This design was run with modified .lib files in place of the original ASAP7 PDK's. Gate delays, capacitances and power were changed (see the excerpt below), so these are not the results of the original ASAP7. The PDK's .lef, .gds and wire RC files are unchanged.

$ cat config.mk
export PLATFORM = asap7
export DESIGN_NAME = arb_mux_flat
export DESIGN_NICKNAME = d
export VERILOG_FILES = /design/src/rtl/arb_mux_if.sv /design/src/rtl/arb_mux.sv /design/src/flat_wrapper.sv
export SDC_FILE = /design/constraint.sdc
export NUM_CORES = 1
export LEC_CHECK = 0
export BUFFER_PORTS_ARGS = -buffer_cell BUFx4_ASAP7_75t_R
export CAP_MARGIN = 25
export CELL_PAD_IN_SITES_DETAIL_PLACEMENT = 0
export CELL_PAD_IN_SITES_GLOBAL_PLACEMENT = 1
export CORE_ASPECT_RATIO = 0.7
export CORE_MARGIN = 1
export CORE_UTILIZATION = 30
export CORNER = TC
export DETAILED_ROUTE_END_ITERATION = 8
export GPL_ROUTABILITY_DRIVEN = 0
export PLACE_DENSITY_LB_ADDON = 0.1
export SYNTH_ARGS = -nofsm -noshare
export SYNTH_HDL_FRONTEND = slang
export SYNTH_SLANG_ARGS = --single-unit
export TC_NLDM_LIB_FILES = /design/modified/asap7sc7p5t_AO_RVT_TT_nldm_211120.lib /design/modified/asap7sc7p5t_INVBUF_RVT_TT_nldm_220122.lib /design/modified/asap7sc7p5t_OA_RVT_TT_nldm_211120.lib /design/modified/asap7sc7p5t_SIMPLE_RVT_TT_nldm_211120.lib /design/modified/asap7sc7p5t_SEQ_RVT_TT_nldm_220123.lib
$ cat constraint.sdc
# times in ps, capacitances in fF
create_clock -name clk -period 310 [get_ports clk]
set_input_delay 0 -clock clk [delete_from_list [all_inputs] [get_ports clk]]
set_output_delay 0 -clock clk [all_outputs]
set_load 2 [all_outputs]
$ cat src/rtl/arb_mux_if.sv
// rtl/arb_mux_if.sv - handshake bundle between producers, arb_mux and its consumer
interface arb_mux_if #(
   parameter int WIDTH    = 32,
   parameter int CHANNELS = 4
);
   localparam int SEL_W = (CHANNELS > 1) ? $clog2(CHANNELS) : 1;

   logic [CHANNELS-1:0]       in_valid;
   logic [CHANNELS*WIDTH-1:0] in_data;
   logic [CHANNELS-1:0]       in_ready;
   logic                      out_valid;
   logic [WIDTH-1:0]          out_data;
   logic [SEL_W-1:0]          out_sel;
   logic                      out_ready;

   modport slave (
      input  in_valid, in_data, out_ready,
      output in_ready, out_valid, out_data, out_sel
   );

   modport master (
      output in_valid, in_data, out_ready,
      input  in_ready, out_valid, out_data, out_sel
   );
endinterface

$ cat src/rtl/arb_mux.sv
// rtl/arb_mux.sv - N-channel registered mux with round-robin arbitration
// Define ARB_MUX_FIXED_PRIO_EN for fixed lowest-index-first priority instead.
module arb_mux #(
   parameter int WIDTH    = 32,
   parameter int CHANNELS = 4
) (
   input  logic     clk,
   input  logic     rst,
   arb_mux_if.slave bus
);
   localparam int SEL_W = (CHANNELS > 1) ? $clog2(CHANNELS) : 1;

   logic             load_en;
   logic             grant_valid;
   logic [SEL_W-1:0] grant;
   logic [SEL_W-1:0] lo_idx;
   logic [WIDTH-1:0] grant_data;
   logic             xfer;
   logic [SEL_W-1:0] ptr;

   assign load_en = !bus.out_valid || bus.out_ready;
   assign xfer    = grant_valid && load_en;

   always_comb begin
      grant_valid = 1'b0;
      lo_idx      = '0;
      for (int i = 0; i < CHANNELS; i++) begin
         if (bus.in_valid[i] && !grant_valid) begin
            grant_valid = 1'b1;
            lo_idx      = SEL_W'(i);
         end
      end
   end

`ifdef ARB_MUX_FIXED_PRIO_EN
   assign ptr   = '0;
   assign grant = lo_idx;
`else
   logic             hi_found;
   logic [SEL_W-1:0] hi_idx;
   logic [SEL_W-1:0] next_ptr;

   // First request at or above ptr wins; otherwise wrap to the lowest request.
   always_comb begin
      hi_found = 1'b0;
      hi_idx   = '0;
      for (int i = 0; i < CHANNELS; i++) begin
         if (bus.in_valid[i] && !hi_found && (SEL_W'(i) >= ptr)) begin
            hi_found = 1'b1;
            hi_idx   = SEL_W'(i);
         end
      end
   end

   assign grant    = hi_found ? hi_idx : lo_idx;
   assign next_ptr = (grant == SEL_W'(CHANNELS - 1)) ? '0 : grant + 1'b1;

   always_ff @(posedge clk or posedge rst) begin
      if (rst) begin
         ptr <= '0;
      end else if (xfer) begin
         ptr <= next_ptr;
      end
   end
`endif

   always_comb begin
      grant_data = '0;
      for (int i = 0; i < CHANNELS; i++) begin
         if (grant == SEL_W'(i)) begin
            grant_data = bus.in_data[i*WIDTH +: WIDTH];
         end
      end
   end

   always_comb begin
      bus.in_ready = '0;
      for (int i = 0; i < CHANNELS; i++) begin
         bus.in_ready[i] = !rst && xfer && (grant == SEL_W'(i));
      end
   end

   always_ff @(posedge clk or posedge rst) begin
      if (rst) begin
         bus.out_valid <= 1'b0;
         bus.out_data  <= '0;
         bus.out_sel   <= '0;
      end else if (xfer) begin
         bus.out_valid <= 1'b1;
         bus.out_data  <= grant_data;
         bus.out_sel   <= grant;
      end else if (bus.out_ready) begin
         bus.out_valid <= 1'b0;
      end
   end
endmodule
$ cat src/flat_wrapper.sv
// flat-port wrapper written by rule: the top's interface ports become plain ports
module arb_mux_flat 
#(
   parameter int WIDTH    = 32,
   parameter int CHANNELS = 4
)
  (clk, rst, bus_in_valid, bus_in_data, bus_out_ready, bus_in_ready, bus_out_valid, bus_out_data, bus_out_sel);
  arb_mux_if #(.WIDTH(WIDTH), .CHANNELS(CHANNELS)) bus_i ();
  input  logic clk;
  input  logic rst;
  input wire logic [$bits(bus_i.in_valid)-1:0] bus_in_valid;
  input wire logic [$bits(bus_i.in_data)-1:0] bus_in_data;
  input wire logic [$bits(bus_i.out_ready)-1:0] bus_out_ready;
  output wire logic [$bits(bus_i.in_ready)-1:0] bus_in_ready;
  output wire logic [$bits(bus_i.out_valid)-1:0] bus_out_valid;
  output wire logic [$bits(bus_i.out_data)-1:0] bus_out_data;
  output wire logic [$bits(bus_i.out_sel)-1:0] bus_out_sel;
  assign bus_i.in_valid = bus_in_valid;
  assign bus_i.in_data = bus_in_data;
  assign bus_i.out_ready = bus_out_ready;
  assign bus_in_ready = bus_i.in_ready;
  assign bus_out_valid = bus_i.out_valid;
  assign bus_out_data = bus_i.out_data;
  assign bus_out_sel = bus_i.out_sel;
  arb_mux #(.WIDTH(WIDTH), .CHANNELS(CHANNELS)) u_core (.clk(clk), .rst(rst), .bus(bus_i));
endmodule
$ cat asap7_excerpts/config.mk
# Some lines of asap7/config.mk
# The design's config.mk overrides what is set with ?=.
export DONT_USE_CELLS          = *x1p*_ASAP7* *xp*_ASAP7*
export DONT_USE_CELLS          += SDF* ICG*
export MIN_ROUTING_LAYER       ?= M2
export MIN_CLK_ROUTING_LAYER   ?= M4
export MAX_ROUTING_LAYER       ?= M7
$ cat asap7_excerpts/tech.lef
# Some lines of asap7/lef/asap7_tech_1x_201209.lef
LAYER M1
  TYPE ROUTING ;
  DIRECTION VERTICAL ;
  PITCH 0.036 ;
  WIDTH 0.018 ;
END M1
LAYER M2
  TYPE ROUTING ;
  DIRECTION HORIZONTAL ;
  WIDTH 0.018 ;
  PITCH 0.045 0.036 ;
END M2
LAYER M3
  TYPE ROUTING ;
  DIRECTION VERTICAL ;
  PITCH 0.036 ;
  WIDTH 0.018 ;
END M3
LAYER M4
  TYPE ROUTING ;
  DIRECTION HORIZONTAL ;
  PITCH 0.048 ;
  WIDTH 0.024 ;
END M4
LAYER M5
  TYPE ROUTING ;
  DIRECTION VERTICAL ;
  PITCH 0.048 ;
  WIDTH 0.024 ;
END M5
LAYER M6
  TYPE ROUTING ;
  DIRECTION HORIZONTAL ;
  PITCH 0.064 ;
  WIDTH 0.032 ;
END M6
LAYER M7
  TYPE ROUTING ;
  DIRECTION VERTICAL ;
  PITCH 0.064 ;
  WIDTH 0.032 ;
  TYPE ROUTING ;
  DIRECTION VERTICAL ;
END M7
# Some lines of asap7/lef/asap7sc7p5t_28_R_1x_220121a.lef
SITE asap7sc7p5t
  CLASS CORE ;
  SIZE 0.054 BY 0.270 ;
END asap7sc7p5t
$ cat asap7_excerpts/setRC.tcl
# Some lines of asap7/setRC.tcl
# kohm/um and fF/um, for estimates until the routed wires are extracted.
set_layer_rc -layer M2 -resistance 4.62311E-02 -capacitance 1.84542E-01
set_layer_rc -layer M3 -resistance 3.63251E-02 -capacitance 1.53955E-01
set_layer_rc -layer M4 -resistance 2.03083E-02 -capacitance 1.89434E-01
set_layer_rc -layer M5 -resistance 1.93005E-02 -capacitance 1.71593E-01
set_layer_rc -layer M6 -resistance 1.18619E-02 -capacitance 1.76146E-01
set_layer_rc -layer M7 -resistance 1.25311E-02 -capacitance 1.47030E-01
set_wire_rc -signal -resistance 3.23151E-02 -capacitance 1.73323E-01
set_wire_rc -clock -resistance 5.13971E-02 -capacitance 1.44549E-01
$ cat asap7_excerpts/modified/cells.lib
/* modified .lib (not the original values) */
/* An excerpt, not the whole library; the values are the modified ones that the flow read. It holds,
   for a selection of cell families, the type with the most instances after synthesis (run 1). It
   also covers part of the worst setup path after layout (run 1). Delay tables are given for some
   arcs of that path, cut to the rows and columns near its slews and loads. Further tables are
   examples, with their first few index points only. Units and nominal conditions, the same in each
   file, are given once. Everything else is left out. */
/* /design/modified/asap7sc7p5t_AO_RVT_TT_nldm_211120.lib (modified) */
library (asap7sc7p5t_AO_RVT_TT_nldm_211120) {
  delay_model : table_lookup;
  capacitive_load_unit (1,ff);
  leakage_power_unit : "1pW";
  time_unit : "1ps";
  voltage_unit : "1V";
  nom_voltage : 0.7;
  lu_table_template (delay_template_7x7_x1) {
    variable_1 : input_net_transition;
    variable_2 : total_output_net_capacitance;
  }
  power_lut_template (power_template_7x7_x1) {
    variable_1 : input_transition_time;
    variable_2 : total_output_net_capacitance;
  }
  cell (AO221x1_ASAP7_75t_R) {
    area : 0.1458;
    leakage_power () {
      value : 61.5171;
    }
    pin (Y) {
      direction : output;
      function : "(A1 * A2) + (B1 * B2) + (C)";
      timing () {
        related_pin : "A1";
        timing_sense : positive_unate;
        timing_type : combinational;
        cell_rise (delay_template_7x7_x1) {
          index_1 ("5, 10");
          index_2 ("0.72, 1.44, 2.88");
          values ( \
            "19.3586, 22.2355, 27.1683", \
            "20.4478, 23.3223, 28.2547" \
          );
        }
      }
      internal_power () {
        related_pin : "C";
        when : "(!A1 * !A2 * !B1 * !B2)";
        rise_power (power_template_7x7_x1) {
          index_1 ("5, 10");
          index_2 ("0.72, 1.44");
          values ( \
            "0.141605, 0.147299", \
            "0.138203, 0.143652" \
          );
        }
      }
    }
    pin (A1) {
      direction : input;
      capacitance : 0.438876;
    }
    pin (A2) {
      direction : input;
      capacitance : 0.406974;
    }
    pin (B1) {
      direction : input;
      capacitance : 0.481587;
    }
    pin (B2) {
      direction : input;
      capacitance : 0.451007;
    }
    pin (C) {
      direction : input;
      capacitance : 0.447942;
    }
  }
}
/* /design/modified/asap7sc7p5t_INVBUF_RVT_TT_nldm_220122.lib (modified) */
library (asap7sc7p5t_INVBUF_RVT_TT_nldm_211120) {
  lu_table_template (delay_template_7x7_x1) {
    variable_1 : input_net_transition;
    variable_2 : total_output_net_capacitance;
  }
  cell (BUFx2_ASAP7_75t_R) {
    area : 0.0729;
    leakage_power () {
      value : 96.8625;
    }
    pin (Y) {
      direction : output;
      function : "A";
    }
    pin (A) {
      direction : input;
      capacitance : 0.641135;
    }
  }
  cell (BUFx3_ASAP7_75t_R) {
    area : 0.08748;
    pin (Y) {
      direction : output;
      function : "A";
      timing () {
        related_pin : "A";
        timing_sense : positive_unate;
        timing_type : combinational;
        cell_fall (delay_template_7x7_x1) {
          index_1 ("20, 40");
          index_2 ("5.76, 11.52, 23.04");
          values ( \
            "24.8958, 30.6837, 41.974", \
            "30.6319, 36.5926, 47.7764" \
          );
        }
      }
    }
    pin (A) {
      direction : input;
      capacitance : 0.755508;
    }
  }
  cell (INVx1_ASAP7_75t_R) {
    area : 0.04374;
    leakage_power () {
      value : 41.9502;
    }
    pin (Y) {
      direction : output;
      function : "!A";
      timing () {
        related_pin : "A";
        timing_sense : negative_unate;
        timing_type : combinational;
        cell_rise (delay_template_7x7_x1) {
          index_1 ("5, 10, 20");
          index_2 ("0.72, 1.44, 2.88");
          values ( \
            "5.87108, 8.36506, 13.2392", \
            "7.39446, 9.87351, 14.716", \
            "9.85422, 12.9783, 17.9899" \
          );
        }
      }
    }
    pin (A) {
      direction : input;
      capacitance : 0.657124;
    }
  }
}
/* /design/modified/asap7sc7p5t_OA_RVT_TT_nldm_211120.lib (modified) */
library (asap7sc7p5t_OA_RVT_TT_nldm_211120) {
  lu_table_template (delay_template_7x7_x1) {
    variable_1 : input_net_transition;
    variable_2 : total_output_net_capacitance;
  }
  power_lut_template (power_template_7x7_x1) {
    variable_1 : input_transition_time;
    variable_2 : total_output_net_capacitance;
  }
  cell (OA211x2_ASAP7_75t_R) {
    area : 0.11664;
    leakage_power () {
      value : 82.3919;
    }
    pin (Y) {
      direction : output;
      function : "(A1 * B * C) + (A2 * B * C)";
      internal_power () {
        related_pin : "C";
        when : "(!A1 * A2 * B)";
        rise_power (power_template_7x7_x1) {
          index_1 ("5, 10, 20");
          index_2 ("1.44, 2.88");
          values ( \
            "0.290097, 0.299626", \
            "0.287059, 0.296802", \
            "0.284895, 0.293891" \
          );
        }
      }
    }
    pin (A1) {
      direction : input;
      capacitance : 0.541782;
    }
    pin (A2) {
      direction : input;
      capacitance : 0.573768;
    }
    pin (B) {
      direction : input;
      capacitance : 0.437131;
    }
    pin (C) {
      direction : input;
      capacitance : 0.448944;
    }
  }
  cell (OAI21x1_ASAP7_75t_R) {
    area : 0.11664;
    pin (Y) {
      direction : output;
      function : "(!A1 * !A2) + (!B)";
      timing () {
        related_pin : "A2";
        timing_sense : negative_unate;
        timing_type : combinational;
        cell_fall (delay_template_7x7_x1) {
          index_1 ("5, 10");
          index_2 ("5.76, 11.52, 23.04, 46.08");
          values ( \
            "16.9851, 29.4061, 54.2353, 103.872", \
            "17.9449, 30.3731, 55.1942, 104.83" \
          );
        }
      }
    }
    pin (A1) {
      direction : input;
      capacitance : 1.23476;
    }
    pin (A2) {
      direction : input;
      capacitance : 1.05727;
    }
    pin (B) {
      direction : input;
      capacitance : 1.38827;
    }
  }
}
/* /design/modified/asap7sc7p5t_SIMPLE_RVT_TT_nldm_211120.lib (modified) */
library (asap7sc7p5t_SIMPLE_RVT_TT_nldm_211120) {
  lu_table_template (delay_template_7x7_x1) {
    variable_1 : input_net_transition;
    variable_2 : total_output_net_capacitance;
  }
  cell (AND2x2_ASAP7_75t_R) {
    area : 0.08748;
    leakage_power () {
      value : 91.3695;
    }
    pin (Y) {
      direction : output;
      function : "(A * B)";
      timing () {
        related_pin : "A";
        timing_sense : positive_unate;
        timing_type : combinational;
        cell_fall (delay_template_7x7_x1) {
          index_1 ("80, 160, 320");
          index_2 ("1.44, 2.88");
          values ( \
            "51.2517, 55.4457", \
            "68.3499, 72.9919", \
            "91.9329, 97.2451" \
          );
        }
      }
    }
    pin (A) {
      direction : input;
      capacitance : 0.463993;
    }
    pin (B) {
      direction : input;
      capacitance : 0.505269;
    }
  }
  cell (NAND2x1_ASAP7_75t_R) {
    area : 0.08748;
    leakage_power () {
      value : 93.9726;
    }
    pin (Y) {
      direction : output;
      function : "(!A) + (!B)";
      timing () {
        related_pin : "A";
        timing_sense : negative_unate;
        timing_type : combinational;
        cell_rise (delay_template_7x7_x1) {
          index_1 ("10, 20, 40, 80");
          index_2 ("0.72, 1.44, 2.88");
          values ( \
            "8.94845, 11.214, 15.478", \
            "11.6555, 13.8783, 18.1952", \
            "15.7853, 18.737, 23.7874", \
            "21.6015, 25.7871, 32.5246" \
          );
        }
      }
    }
    pin (A) {
      direction : input;
      capacitance : 0.960478;
    }
    pin (B) {
      direction : input;
      capacitance : 0.960621;
    }
  }
  cell (NOR2x1_ASAP7_75t_R) {
    area : 0.08748;
    leakage_power () {
      value : 50.0583;
    }
    pin (Y) {
      direction : output;
      function : "(!A * !B)";
      timing () {
        related_pin : "A";
        timing_sense : negative_unate;
        timing_type : combinational;
        cell_rise (delay_template_7x7_x1) {
          index_1 ("5, 10");
          index_2 ("0.72, 1.44, 2.88");
          values ( \
            "7.31197, 9.52236, 13.8769", \
            "8.49657, 10.7244, 15.1015" \
          );
        }
      }
    }
    pin (A) {
      direction : input;
      capacitance : 1.12152;
    }
    pin (B) {
      direction : input;
      capacitance : 1.13924;
    }
  }
  cell (OR3x1_ASAP7_75t_R) {
    area : 0.08748;
    leakage_power () {
      value : 85.9443;
    }
    pin (Y) {
      direction : output;
      function : "(A) + (B) + (C)";
      timing () {
        related_pin : "A";
        timing_sense : positive_unate;
        timing_type : combinational;
        cell_rise (delay_template_7x7_x1) {
          index_1 ("5, 10, 20");
          index_2 ("0.72, 1.44, 2.88");
          values ( \
            "10.9099, 13.4193, 18.1882", \
            "12.2839, 14.7886, 19.565", \
            "14.6414, 17.1522, 21.9339" \
          );
        }
      }
    }
    pin (A) {
      direction : input;
      capacitance : 0.786707;
    }
    pin (B) {
      direction : input;
      capacitance : 0.735572;
    }
    pin (C) {
      direction : input;
      capacitance : 0.735953;
    }
  }
  cell (TIEHIx1_ASAP7_75t_R) {
    area : 0.04374;
    leakage_power () {
      value : 0.754076;
    }
    pin (H) {
      direction : output;
      function : "1";
    }
  }
}
/* /design/modified/asap7sc7p5t_SEQ_RVT_TT_nldm_220123.lib (modified) */
library (asap7sc7p5t_SEQ_RVT_TT_nldm_220123) {
  lu_table_template (delay_template_7x7) {
    variable_1 : input_net_transition;
    variable_2 : total_output_net_capacitance;
  }
  power_lut_template (passive_power_template_7x1) {
    variable_1 : input_transition_time;
  }
  cell (DFFASRHQNx1_ASAP7_75t_R) {
    area : 0.37908;
    leakage_power () {
      value : 259.7;
    }
    pin (QN) {
      direction : output;
      function : "IQN";
      timing () {
        related_pin : "CLK";
        timing_sense : non_unate;
        timing_type : rising_edge;
        cell_fall (delay_template_7x7) {
          index_1 ("20, 40");
          index_2 ("0.72, 1.44, 2.88");
          values ( \
            "63.6976, 70.1708, 80.2599", \
            "69.978, 76.4589, 86.551" \
          );
        }
      }
    }
    pin (CLK) {
      direction : input;
      capacitance : 0.462899;
      internal_power () {
        when : "(!D * !RESETN * !SETN * !QN)";
        rise_power (passive_power_template_7x1) {
          index_1 ("5, 10");
          values ( \
            "0.360469, 0.356546" \
          );
        }
      }
    }
    pin (D) {
      direction : input;
      capacitance : 0.561679;
    }
    pin (RESETN) {
      direction : input;
      capacitance : 0.73979;
    }
    pin (SETN) {
      direction : input;
      capacitance : 1.07945;
    }
    ff (IQN,IQNN) {
      clear : "!SETN";
      clocked_on : "CLK";
      next_state : "!D";
      preset : "!RESETN";
    }
  }
}
The following results are with the modified .lib, not the original.
After elaboration in Yosys (flattened, before gate mapping)
Cells that the tools add are included.
{ "totals": {"register_bits": 37, "in_bits": 135, "out_inout_bits": 39, "word_cells": 59} }
{ "classes": {"addsub": 1, "n_lt_le_gt_ge": 3, "eq_ne": 3, "mux": 22, "n_reduce_logical": 26} }
{ "ops": {"columns": ["op", "count"], "rows": [
  ["2-to-1 mux 32 bit", 4],
  ["logical AND 1 bit", 15],
  ["2-to-1 mux 1 bit", 12],
  ["2-to-1 mux 2 bit", 6],
  ["logical NOT 1 bit", 8],
  ["equality test 2 bit, second input constant", 2],
  ["greater-or-equal comparator 1 x 2 -> 1 bit, first input constant", 2],
  ["adder 2 x 1 -> 2 bit, second input constant", 1],
  ["equality test 2 x 1 -> 1 bit, second input constant", 1],
  ["greater-or-equal comparator 2 bit, first input constant", 1],
  ["logical NOT 2 bit", 1],
  ["nonzero test 2 bit", 1],
  ["logical OR 1 bit", 1]
]} }

Depth between registers and ports, before layout
Gate-level depths: netlist (run 1).
{ "depth": {"depth_word": 20, "ltp_mapped": 8, "depth_no_buf": 5} }

Worst setup path before layout (run 1)
No wires, ideal clock.
{ "synth_timing": {"path_kind": "flip-flop to flip-flop", "startpoint": "register u_core.ptr[0]", "endpoint": "register, netlist name u_core.bus.out_data[14]", "setup_time_ps": 20.5, "arrival_ps": 210.4, "t_required_ps": 289.5, "slack_ps": 79.2, "stages_incl_launch_ff": 8, "n_path_buf": 2, "synth_period_minus_slack_ps": 230.8, "cell_sequence": "DFFASRHQNx1 > BUFx6f > AO21x1 > OA21x2 > OAI21x1 > BUFx6f > AO221x1 > OA22x2"} }
{ "synth_between": {"elab_chain_cells": 20, "word_cells_on_any_way": 28, "cone_classes": "3 x order compare; 3 x eq/ne; 12 x mux; 10 x reduce/logical"} }
{ "synth_lines": {"columns": ["item", "line", "source"], "rows": [
  ["start: declaration", "arb_mux.sv:19", "logic [SEL_W-1:0] ptr;"],
  ["start signal: assignment", "arb_mux.sv:62", "ptr <= next_ptr;"],
  ["greater-or-equal comparator 1 x 2 -> 1 bit", "arb_mux.sv:48", "if (bus.in_valid[i] && !hi_found && (SEL_W'(i) >= ptr)) begin"],
  ["logical AND 1 bit", "arb_mux.sv:48", null],
  ["2-to-1 mux 1 bit", "arb_mux.sv:48", null],
  ["logical NOT 1 bit", "arb_mux.sv:48", null],
  ["logical AND 1 bit (2 in series)", "arb_mux.sv:48", null],
  ["2-to-1 mux 1 bit", "arb_mux.sv:48", null],
  ["logical NOT 1 bit", "arb_mux.sv:48", null],
  ["logical AND 1 bit (2 in series)", "arb_mux.sv:48", null],
  ["2-to-1 mux 1 bit", "arb_mux.sv:48", null],
  ["logical NOT 1 bit", "arb_mux.sv:48", null],
  ["logical AND 1 bit", "arb_mux.sv:48", null],
  ["2-to-1 mux 2 bit / 2-to-1 mux 1 bit (equally long branches)", "arb_mux.sv:48", null],
  ["2-to-1 mux 2 bit *", "arb_mux.sv:55", "assign grant = hi_found ? hi_idx : lo_idx;"],
  ["logical NOT 2 bit", "arb_mux.sv:70", "if (grant == SEL_W'(i)) begin"],
  ["2-to-1 mux 32 bit (3 in series)", "arb_mux.sv:70", null],
  ["2-to-1 mux 32 bit *", "arb_mux.sv:70", null]
]} }
Mark *: on every way between the ends. The rest lies on a longest branch, timed or not.
A chain may end at the register's enable or synchronous reset.

Worst setup path after layout (run 1)
{ "layout_timing": {"startpoint": "register u_core.ptr[1]", "endpoint": "output bus_in_ready[0]"} }
{ "layout_between": {"elab_chain_cells": 17, "word_cells_on_any_way": 22, "cone_classes": "3 x order compare; 8 x mux; 11 x reduce/logical"} }
{ "layout_lines": {"columns": ["item", "line", "source"], "rows": [
  ["greater-or-equal comparator 1 x 2 -> 1 bit", "arb_mux.sv:48", null],
  ["logical AND 1 bit", "arb_mux.sv:48", null],
  ["2-to-1 mux 1 bit", "arb_mux.sv:48", null],
  ["logical NOT 1 bit", "arb_mux.sv:48", null],
  ["logical AND 1 bit (2 in series)", "arb_mux.sv:48", null],
  ["2-to-1 mux 1 bit", "arb_mux.sv:48", null],
  ["logical NOT 1 bit", "arb_mux.sv:48", null],
  ["logical AND 1 bit (2 in series)", "arb_mux.sv:48", null],
  ["2-to-1 mux 1 bit", "arb_mux.sv:48", null],
  ["logical NOT 1 bit", "arb_mux.sv:48", null],
  ["logical AND 1 bit", "arb_mux.sv:48", null],
  ["2-to-1 mux 2 bit / 2-to-1 mux 1 bit (equally long branches)", "arb_mux.sv:48", null],
  ["2-to-1 mux 2 bit *", "arb_mux.sv:55", null],
  ["logical NOT 2 bit *", "arb_mux.sv:79", "bus.in_ready[i] = !rst && xfer && (grant == SEL_W'(i));"],
  ["logical AND 1 bit *", "arb_mux.sv:79", null],
  ["end: declaration", "flat_wrapper.sv:14", "output wire logic [$bits(bus_i.in_ready)-1:0] bus_in_ready;"]
]} }
Marks and branches as above.

Use of the excerpt's cells after synthesis (run 1)
{ "synth_cell_usage": {"columns": ["cell_type", "count", "total_area_um2"], "rows": [
  ["OA211x2", 69, 8.048],
  ["INVx1", 39, 1.706],
  ["DFFASRHQNx1", 37, 14.026],
  ["AO221x1", 33, 4.811],
  ["BUFx2", 16, 1.166],
  ["BUFx3", 14, 1.225],
  ["AND2x2", 6, 0.525],
  ["OAI21x1", 4, 0.467],
  ["NAND2x1", 2, 0.175],
  ["OR3x1", 2, 0.175],
  ["NOR2x1", 1, 0.087],
  ["TIEHIx1", 1, 0.044],
  ["other types (13)", 97, 11.504],
  ["total", 321, 43.959]
]} }

Cell delays on the worst setup path of the routed design (run 1)
With extracted wires. A load is pins plus wire; the timer also models wire resistance, so a delay can differ from the table's value at that load.
{ "layout_launch": {"path_kind": "flip-flop to output port", "launch_clock_arrival_ps": 51.2} }
{ "layout_path_arcs": {"columns": ["cell_type", "arc", "edges", "input_wire_delay_ps", "input_transition_ps", "load_cap_fF", "arc_delay_ps", "out_arrival_ps"], "rows": [
  ["DFFASRHQNx1", "CLK->QN", "rise->fall", 0.0, 21.7, 1.19, 68.4, 119.6],
  ["BUFx3", "A->Y", "fall->fall", 0.2, 28.0, 8.93, 29.8, 149.5],
  ["NAND2x1", "A->Y", "fall->rise", 1.6, 23.9, 0.72, 12.5, 163.6],
  ["OA21x2", "B->Y", "rise->rise", 0.1, 12.1, 1.15, 17.2, 180.9],
  ["OAI21x1", "A2->Y", "rise->fall", 0.1, 8.5, 16.31, 38.0, 219.1],
  ["AND2x2", "A->Y", "fall->fall", 5.0, 86.8, 0.85, 50.9, 275.0],
  ["BUFx4", "A->Y", "fall->fall", 0.1, 13.3, 2.13, 25.0, 300.1]
]} }
{ "layout_capture": {"arrival_ps": 300.3, "t_required_ps": 310.0, "slack_ps": 9.7} }

The following results are with the modified .lib, not the original.
==> qor.txt, run 1 <==
Cell Int Power = 0.000652 W
DR vias = 4970
Chip Width = 16.5 µm
first-pass GRT wire length = 2460 µm
root buf cell = BUFx4
Simple-Gate Fraction of Synth Area = 3.28%
critical path arrival = 300 ps
MaxCap Viol Count = 0
DR pass1 iterations = 6
Overflow after GRT = 0
# rows = 37
ys async rst share = 100%
Sw Ratio = 27.9%
Final Max Tran Viols = 0
Vias/cell = 7.17
core region area = 144 µm²
xor and xnor area share after synthesis = 0%
drt total wl = 1660 µm
final worst setup slack = 9.72 ps
Max Clk Rate = 3330 MHz
detailed placement HPWL = 1150 µm
pre-CTS WS = 28.9 ps
synthesized-area fraction occupied by adder cells = 0%
Top FF cell, synth = DFFASRHQNx1
Max VDD drop = 3.27 mV
Critical Path Start = u_core.ptr[1]
Hold Fails Final Rpt = 0
Antenna diodes = 0
area grow syn2layout = 63.6%
most frequent cells in the layout = 178 x BUFx4, 104 x BUFx2, 69 x OA211x2
CP Data Required Time = 310 ps
Tmin final = 300 ps
GRT Util Overall = 9.91%
RSZ-0062 raised after global routing = no
wire per inst = 2.40 µm
initial drt markers = 194
filler cell count = 780
LEAKAGE = 39.9 nW
Sink Count = 37
Final setup viols = 0
synthesis-stage register bit count = 37
hold_ws = 0.690 ps
Post-DP Area = 63.3 µm²
cell count after synthesis = 321
CP max FO = 19
number of synthesis warnings = 1
worst-case reg-to-reg path depth = 8
Clock Tree Buf Depth = 2
clock latency on the worst-skew pair = 51 ps
Final Cell Area = 71.9 µm²
TritonCTS buffer count = 5
Worst R2R Start = u_core.ptr[0]
Reg-to-Reg End = u_core.bus.out_data[22]
post-layout util = 49.9%
complex-gate fraction of the synthesized area = 52.8%
die span in y = 12.1 µm
sequential power share = 26.8%
fin crit share = 96.9%
fraction of layout cells with a size suffix above 1 = 73.0%
Seq/Total Area, Yosys = 31.9%
initial core utilization = 30.5%
Setup CP Type = flip-flop to output pin
Netlist Area Pre-Place = 44.0 µm²
sw power = 0.000253 W
FF-to-FF setup slack = 27 ps
number of placed I/O pins = 174
Die ar. = 200 µm²
largest net degree at the start of global routing = 38
crit path launch type = flip-flop
CTS H-tree depth = 2
commonest non-fill, non-tap cell in the layout = BUFx4
CTS tree = done
final antenna-violating net count = 0
Worst Setup End Kind = output pin
worst min-delay path class = input port to flip-flop
Relative slew margins = 62.8%
Pwr Density = 12600 nW/µm²
main combinational cell family by area after synthesis = compound AO/OA/AOI/OAI gates
setup TNS = 0 ps
CP endpoint = bus_in_ready[0]
Remaining DRCs = 0
Avg Cell Area, Syn = 0.137 µm²
Synth cell types = 25
Clock Power Share = 13.4%
CTS clk-pin slew, worst paths = 22 ps
Worst Skew = 2.50 ps
status = finished clean
number of global-route vias before repair = 4696
Post-layout nets = 753
Port Buf Inserts = 173
share of total power in combinational logic = 59.8%
Worst-Margin Slew = 119 ps
[logic make-up after synthesis]
group / Yosys count
AOI/OAI and AO/OA: 189
buffers and inverters: 79
DFF: 37
other: 1
and+or+nand+nor: 15
[area by class of cell]
class / count / area, µm² / area share (%)
clock buffers: 8 / 0.875 / 1.22
flip-flops and latches: 37 / 14.0 / 19.5
repair buffers: 290 / 26.6 / 37.0
inverters: 43 / 1.95 / 2.72
well taps: 74 / 2.16 / 3.00
multi-input cells: 204 / 24.7 / 34.3
tie cells: 37 / 1.62 / 2.25
[power by group through the flow]
stage                     Clock, W  Combinational, W  Sequential, W
after detailed placement         0          0.000487       0.000250
after global placement           0          0.000487       0.000250
after CTS                 0.000123          0.000540       0.000243
after global routing      0.000127          0.000560       0.000244
after floorplan                  0          0.000342       0.000247
final                     0.000121          0.000542       0.000242
[per-layer routing]
| layer | global-route usage, % | vias up | wire length (µm) | share of wire [%] |
|---|---|---|---|---|
| M4 | 4.12 | 115 | 218 | 13 |
| M2 | 23.4 | 2622 | 634 | 38 |
| M7 | 0 | - | 0 | 0 |
| M3 | 18.1 | 431 | 717 | 43 |
| M5 | 3.31 | 0 | 91 | 5.5 |
| M6 | 0 | 0 | 0 | 0 |
| M1 | - | 1802 | - | - |
[per-stage QoR]
| step | power (W) | std cells |
|---|---|---|
| after floorplan | 0.000589 | 357 |
| after global placement | 0.000737 | 580 |
| after detailed placement | 0.000737 | 580 |
| after CTS | 0.000906 | 688 |
| after global routing | 0.000930 | 693 |
| final | 0.000905 | 693 |
[synthesized netlist by cell type (2+ instances only)]
| library cell | count | area (µm²) |
|---|---|---|
| BUFx6f | 6 | 0.875 |
| INVx1 | 39 | 1.71 |
| DFFASRHQNx1 | 37 | 14.0 |
| BUFx2 | 16 | 1.17 |
| BUFx3 | 14 | 1.22 |
| AO221x1 | 33 | 4.81 |
| OAI21x1 | 4 | 0.467 |
| NAND2x1 | 2 | 0.175 |
| OA22x2 | 32 | 4.67 |
| OR3x1 | 2 | 0.175 |
| INVx2 | 3 | 0.175 |
| OA21x2 | 40 | 4.08 |
| OA211x2 | 69 | 8.05 |
| AND2x2 | 6 | 0.525 |
| AO21x1 | 8 | 0.700 |
[repair_timing]
| action | 4_1_cts | 5_1_grt |
|---|---|---|
| resized for setup | 0 | 0 |
| endpoints found under the hold margin | 70 | 5 |
| setup endpoints to repair | 1 | 0 |
| hold buffers | 98 | 5 |
| setup buffers | 2 | 0 |
[flip-flops by register name, indices dropped and copies added (netlist names)]
register,count
u_core.bus.out_data,32
u_core.bus.out_sel,2
u_core.bus.out_valid,1
u_core.ptr,2
[worst min path at each step]
stage | from | end | cells after the start
floorplan | bus_out_ready | u_core.bus.out_valid | 2
global placement | bus_out_ready | u_core.bus.out_valid | 3
detailed placement | bus_out_ready | u_core.bus.out_valid | 3
CTS | bus_in_data[49] | u_core.bus.out_data[17] | 4
global route | bus_in_data[41] | u_core.bus.out_data[9] | 4
finish | bus_in_data[89] | u_core.bus.out_data[25] | 4
[worst max-delay path, stage by stage, from the launching register on]
cell	delay, ps
DFFASRHQNx1	68
BUFx3	30
NAND2x1	12
OA21x2	17
OAI21x1	38
AND2x2	51
BUFx4	25
(Power assumes the default switching activity.)
==> inputs of run 2 (changes only) <==
--- a/config.mk
+++ b/config.mk
@@ -9,12 +9,12 @@
 export CAP_MARGIN = 25
 export CELL_PAD_IN_SITES_DETAIL_PLACEMENT = 0
 export CELL_PAD_IN_SITES_GLOBAL_PLACEMENT = 1
-export CORE_ASPECT_RATIO = 0.7
+export CORE_ASPECT_RATIO = 1.75
 export CORE_MARGIN = 1
 export CORE_UTILIZATION = 30
 export CORNER = TC
+export CTS_CLUSTER_SIZE = 14
 export DETAILED_ROUTE_END_ITERATION = 8
-export GPL_ROUTABILITY_DRIVEN = 0
 export PLACE_DENSITY_LB_ADDON = 0.1
 export SYNTH_ARGS = -nofsm -noshare
 export SYNTH_HDL_FRONTEND = slang
The following results are with the modified .lib, not the original.
==> run 2 against run 1 <==
Effect of this change: global-route usage is 0.094 points lower; core utilization is 0.43 points higher; via count is 3.7% lower; register-to-register slack better by 5 ps; final cell count is 5.3% higher; clock power is 9.9% higher; non-clock buffer count is 7 lower; fmax is 4.8% higher; flip-flop and latch count stayed put; clock-buffer cell count stayed put; cell area is 1.2% higher; highest routed layer unchanged; die area is 0.56% higher.
==> qor.txt, run 2 (synthesized netlist as in run 1, its figures left out) <==
pre-CTS WS = 49.5 ps (+20.6 ps)
die span in y = 18.0 µm (+49%)
area grow syn2layout = 65.6%
fraction of layout cells with a size suffix above 1 = 72.7% (-0.31 points)
Crit path max-delay family = flip-flops
CTS tree = done
Final setup viols = 0 (unchanged)
initial core utilization = 30.4% (-0.10 points)
critical path arrival = 287 ps (-14 ps)
CTS H-tree depth = 2 (unchanged)
wire per inst = 2.26 µm (-5.9%)
biggest regs = u_core.bus.out_data x32, u_core.bus.out_sel x2, u_core.ptr x2
TritonCTS buffer count = 5 (unchanged)
Tmin final = 287 ps (-13.7 ps)
Clock Tree Buf Depth = 2 (unchanged)
slowest stage delay, CP = 72 ps (+3 ps)
Cells after DPL = 622 (+7.2%)
Reg-to-Reg End = u_core.bus.out_data[15]
CP Data Required Time = 310 ps (about the same)
initial drt markers = 125 (-36%)
DR vias = 4786 (-3.7%)
MaxCap Viol Count = 0 (unchanged)
commonest non-fill, non-tap cell in the layout = BUFx4
most crowded layer after global routing = M3
Remaining DRCs = 0 (unchanged)
DR pass1 iterations = 4 (-2)
worst-case reg-to-reg path depth = 6 (-2)
grt M4 use = 2.85% (-1.3 points)
setup TNS = 0 ps (unchanged)
RSZ-0062 raised after global routing = no
Worst-Margin Slew = 159 ps (+39.8 ps)
GRT Util Overall = 9.82% (-0.094 points)
Critical Path Start = u_core.ptr[1]
post-layout util = 50.4% (+0.43 points)
grt M2 use = 17.9% (-5.5 points)
Worst Skew = 2.48 ps (-0.0218 ps)
Post-Layout Cell Count = 730 (+5.3%)
Setup CP Type = flip-flop to output pin
footprint of the multi-input gates = 24.7 µm² (unchanged)
Worst R2R Start = u_core.ptr[1]
sum of buffers and inverters on the critical path = 2 (unchanged)
Biggest register = u_core.bus.out_data
number of global-route vias before repair = 4748 (+1.1%)
number of placed I/O pins = 174 (unchanged)
first-pass GRT wire length = 2440 µm (-0.90%)
largest net degree at the start of global routing = 38 (unchanged)
CP max FO = 16 (-3)
crit path launch type = flip-flop
GRT M3 Usage = 21.6% (+3.5 points)
Pwr Density = 12500 nW/µm² (-0.89%)
max FFs per register = 32 (unchanged)
GPL Wtd Cong = 0.531
Worst Setup End Kind = output pin
final worst setup slack = 23.4 ps (+13.7 ps)
root buf cell = BUFx4
Final Max Tran Viols = 0 (unchanged)
Sink Count = 37 (unchanged)
Max VDD drop = 3.36 mV (+2.6%)
filler cell count = 819 (+5.0%)
final antenna-violating net count = 0 (unchanged)
CTS clk-pin slew, worst paths = 22 ps (about the same)
Vias/cell = 6.56 (-8.6%)
Die ar. = 201 µm² (+0.56%)
Relative slew margins = 50.4% (-12 points)
Post-layout nets = 746 (-0.93%)
Reg area = 14.0 µm² (unchanged)
Antenna diodes = 0 (unchanged)
detailed placement HPWL = 1180 µm (+2.3%)
Hold Fails Final Rpt = 0 (unchanged)
clock latency on the worst-skew pair = 51 ps (about the same)
fin crit share = 92.4% (-4.4 points)
cells along the critical path = BUFx3 -> AND2x2 -> OA211x2 -> AND2x2 -> BUFx4
most frequent cells in the layout = 178 x BUFx4, 95 x BUFx2, 69 x OA211x2
crit-path most repeated cell = AND2x2
core region area = 145 µm² (+0.33%)
Max Clk Rate = 3490 MHz (+4.8%)
status = finished clean
Chip Width = 11.2 µm (-32%)
critical path's slowest cell = DFFASRHQNx1
Port Buf Inserts = 173 (unchanged)
FF-to-FF setup slack = 32 ps (+5 ps)
worst min-delay path class = input port to flip-flop
drt total wl = 1650 µm (-0.84%)
hold_ws = 1.71 ps (+1.02 ps)
CP endpoint = bus_in_ready[2]
# rows = 59 (+59%)
Stages on worst setup path = 5 (-1)
LEAKAGE = 39.6 nW (-0.66%)
Overflow after GRT = 0 (unchanged)
run 2: changes by cell type in the layout (fill, tap and decap cells not counted):
cell | before | now
BUFx2 | 104 | 95
BUFx3 | 10 | 12
BUFx6f | 6 | 4
BUFx8 | 0 | 2
run 2: per-layer routing:
metal	share of wire, %	vias to the layer above	wire [µm]
M1	-	1788	-
M2	33	2575	542
M3	51	306	838
M4	7.8	117	129
M5	8.3	0	137
M6	0	0	0
M7	0	-	0
run 2: report_power, final:
| group | internal, W | leakage (nW) | total, W | switching (W) |
|---|---|---|---|---|
| Clock | 0.0000810 | 0.908 | 0.000133 | 0.0000522 |
| Sequential | 0.000233 | 6.09 | 0.000243 | 0.0000100 |
| Combinational | 0.000346 | 32.6 | 0.000532 | 0.000186 |
| Total | 0.000659 | 39.6 | 0.000908 | 0.000248 |
run 2: repair_timing:
item,4_1_cts,5_1_grt
endpoints found under the hold margin,70,6
setup endpoints to repair,0,2
gates resized for setup,0,0
hold buffers,89,6
setup buffers,0,5
run 2: worst min-delay path by stage:
stage / from / endpoint / slack [ps] / depth (start not counted)
detailed placement: bus_out_ready / u_core.bus.out_valid / 28 / 3
global placement: bus_out_ready / u_core.bus.out_valid / 27 / 3
floorplan: bus_out_ready / u_core.bus.out_valid / 5 / 2
finish: bus_in_data[94] / u_core.bus.out_data[30] / 2 / 4
CTS: bus_in_data[94] / u_core.bus.out_data[30] / 0.07 / 4
global route: bus_in_data[94] / u_core.bus.out_data[30] / 0.07 / 4
run 2: layout make-up:
| type | count | area share (%) |
|---|---|---|
| tie cells | 37 | 2.22 |
| repair buffers | 283 | 35.8 |
| inverters | 43 | 2.68 |
| well taps | 118 | 4.73 |
| clock buffers | 8 | 1.38 |
| multi-input cells | 204 | 33.9 |
| flip-flops and latches | 37 | 19.3 |
run 2: per-stage QoR:
stage	power, W	instance area [µm²]
final	0.000908	72.8
after global routing	0.000933	72.8
after CTS	0.000904	71.9
after detailed placement	0.000735	64.4
after global placement	0.000735	64.4
after floorplan	0.000589	45.5
run 2: worst reg2reg max path, stage delays in order (launching register included):
cell and delay (ps):
DFFASRHQNx1 70, BUFx3 23, OAI21x1 8, AO221x1 69
OA211x2 68, OA21x2 18, OA22x2 19
==> inputs of run 3 (changes only) <==
--- a/config.mk
+++ b/config.mk
@@ -5,7 +5,7 @@
 export SDC_FILE = /design/constraint.sdc
 export NUM_CORES = 1
 export LEC_CHECK = 0
-export BUFFER_PORTS_ARGS = -buffer_cell BUFx4_ASAP7_75t_R
+export BUFFER_PORTS_ARGS = -buffer_cell BUFx3_ASAP7_75t_R
 export CAP_MARGIN = 25
 export CELL_PAD_IN_SITES_DETAIL_PLACEMENT = 0
 export CELL_PAD_IN_SITES_GLOBAL_PLACEMENT = 1
The following results are with the modified .lib, not the original.
==> run 3 against run 2 <==
Effect of this change: the flow now finishes with violations (hold timing); die area unchanged; first-iteration DRC count up 78%; combinational power up 4.1%; largest power group unchanged; cell area down 0.40%; via count up 3.6%; flip-flop and latch count unchanged.
==> qor.txt, run 3 (synthesized netlist as in run 1, its figures left out) <==
status = complete, but fails checks
failing checks = hold timing
clock latency on the worst-skew pair = 51 ps (about the same)
die span in y = 18.0 µm (unchanged)
M4 wire length = 144 µm (+12%)
Worst Skew = 2.75 ps (+0.266 ps)
final antenna-violating net count = 0 (unchanged)
biggest regs = u_core.bus.out_data x32, u_core.bus.out_sel x2, u_core.ptr x2
DR pass1 iterations = 5 (+1)
initial drt markers = 223 (+78%)
Biggest register = u_core.bus.out_data
Die ar. = 201 µm² (unchanged)
Chip Width = 11.2 µm (unchanged)
detailed placement HPWL = 1200 µm (+1.5%)
number of global-route vias before repair = 5018 (+5.7%)
drt total wl = 1680 µm (+2.2%)
Worst Setup End Kind = flip-flop
Final Max Tran Viols = 0 (unchanged)
M2 WL = 504 µm (-7.0%)
core region area = 145 µm² (unchanged)
DR vias = 4960 (+3.6%)
Vias/cell = 6.48 (-1.1%)
Port Buf Inserts = 173 (unchanged)
RSZ-0062 raised after global routing = no
max FFs per register = 32 (unchanged)
CTS H-tree depth = 2 (unchanged)
Pwr Density = 12500 nW/µm² (+0.19%)
MaxCap Viol Count = 0 (unchanged)
number of placed I/O pins = 174 (unchanged)
initial core utilization = 30.4% (unchanged)
Final setup viols = 0 (unchanged)
Max VDD drop = 3.05 mV (-9.2%)
Clock Tree Buf Depth = 2 (unchanged)
fin crit share = 96.1% (+3.7 points)
worst min-delay path class = input port to async pin
CP Data Required Time = 357 ps (+47 ps)
critical path arrival = 345 ps (+58 ps)
# rows = 59 (unchanged)
Relative slew margins = 52.6% (+2.2 points)
Max Clk Rate = 3360 MHz (-3.8%)
area grow syn2layout = 64.9%
fraction of layout cells with a size suffix above 1 = 74.2% (+1.5 points)
Sink Count = 37 (unchanged)
wire per inst = 2.20 µm (-2.5%)
root buf cell = BUFx4
Tmin final = 298 ps (+11.4 ps)
Antenna diodes = 0 (unchanged)
pre-CTS WS = 33.9 ps (-15.6 ps)
largest net degree at the start of global routing = 38 (unchanged)
CTS clk-pin slew, worst paths = 21 ps (about the same)
commonest non-fill, non-tap cell in the layout = BUFx3
Hold Fails Final Rpt = 2 (+2)
CP max FO = 32 (+16)
Worst-Margin Slew = 152 ps (-6.94 ps)
hold_ws = -0.319 ps (-2.03 ps)
Overflow after GRT = 0 (unchanged)
first-pass GRT wire length = 2540 µm (+4.4%)
most frequent cells in the layout = 185 x BUFx3, 134 x BUFx2, 69 x OA211x2
LEAKAGE = 38.8 nW (-2.1%)
GRT Util Overall = 10.2% (+0.35 points)
setup TNS = 0 ps (unchanged)
FF-to-FF setup slack = 12 ps (-20 ps)
Remaining DRCs = 0 (unchanged)
M3 wire len = 895 µm (+6.8%)
final worst setup slack = 12.0 ps (-11.4 ps)
crit path launch type = flip-flop
GPL Wtd Cong = 0.532 (+0.23%)
TritonCTS buffer count = 5 (unchanged)
CTS tree = done
Post-layout nets = 782 (+4.8%)
Setup CP Type = flip-flop to flip-flop
-- run 3: metal layers --
layer  up-vias  GRT usage (%)  share of wire (%)
M7           -              0                  0
M3         347           23.3                 53
M1        1859              -                  -
M4         122           3.01                8.6
M2        2632           17.7                 30
M5           0           5.16                8.3
M6           0              0                  0
-- run 3: what timing repair did --
| item | in CTS | in global routing |
|---|---|---|
| endpoints found under the hold margin | 70 | 38 |
| setup buffers | 2 | 0 |
| hold buffers | 128 | 5 |
| resized for setup | 0 | 0 |
| setup endpoints to repair | 1 | 0 |
-- run 3: power by group --
part           switching (W)  internal, W
logic               0.000197     0.000356
clock network      0.0000495    0.0000593
registers          0.0000106     0.000233
-- run 3: critical path, stage by stage, from the launching register on --
cell         delay (ps)
DFFASRHQNx1          80
BUFx3                30
AO221x1              74
OA211x2              53
OA21x2               19
OA22x2               19
BUFx2                16
-- run 3: worst paths after layout --
check	start	to	cells past startpoint
worst max-delay path	u_core.ptr[0]	u_core.bus.out_data[15]	6
worst min register to register	u_core.bus.out_sel[0]	u_core.bus.out_sel[0]	2
worst min-delay path	rst	u_core.bus.out_data[13]	4
max in group asynchronous	rst	u_core.bus.out_data[26]	4
min in group clk	bus_in_data[39]	u_core.bus.out_data[7]	5
worst max register to register	u_core.ptr[0]	u_core.bus.out_data[15]	6
-- run 3: final cells by class --
cell class                 count  area, µm²
fill                         895       72.0
timing repair buffer         319       26.0
multi-input combinational    204       24.7
sequential                    37       14.0
tap                          118       3.44
inverter                      43       1.95
tie                           37       1.62
clock buffer                   7      0.758
-- run 3: metrics by stage --
stage               total power, W  cells  util [%]  hold slack, ps  instance area [µm²]
floorplan                 0.000589    357         -            4.85                 45.5
global placement          0.000716    623      42.8            21.4                 61.9
detailed placement        0.000718    623      42.8            21.8                 61.9
CTS                       0.000907    760      49.9           -19.8                 72.1
global route              0.000934    765      50.2           0.924                 72.5
finish                    0.000906    765      50.2          -0.319                 72.5
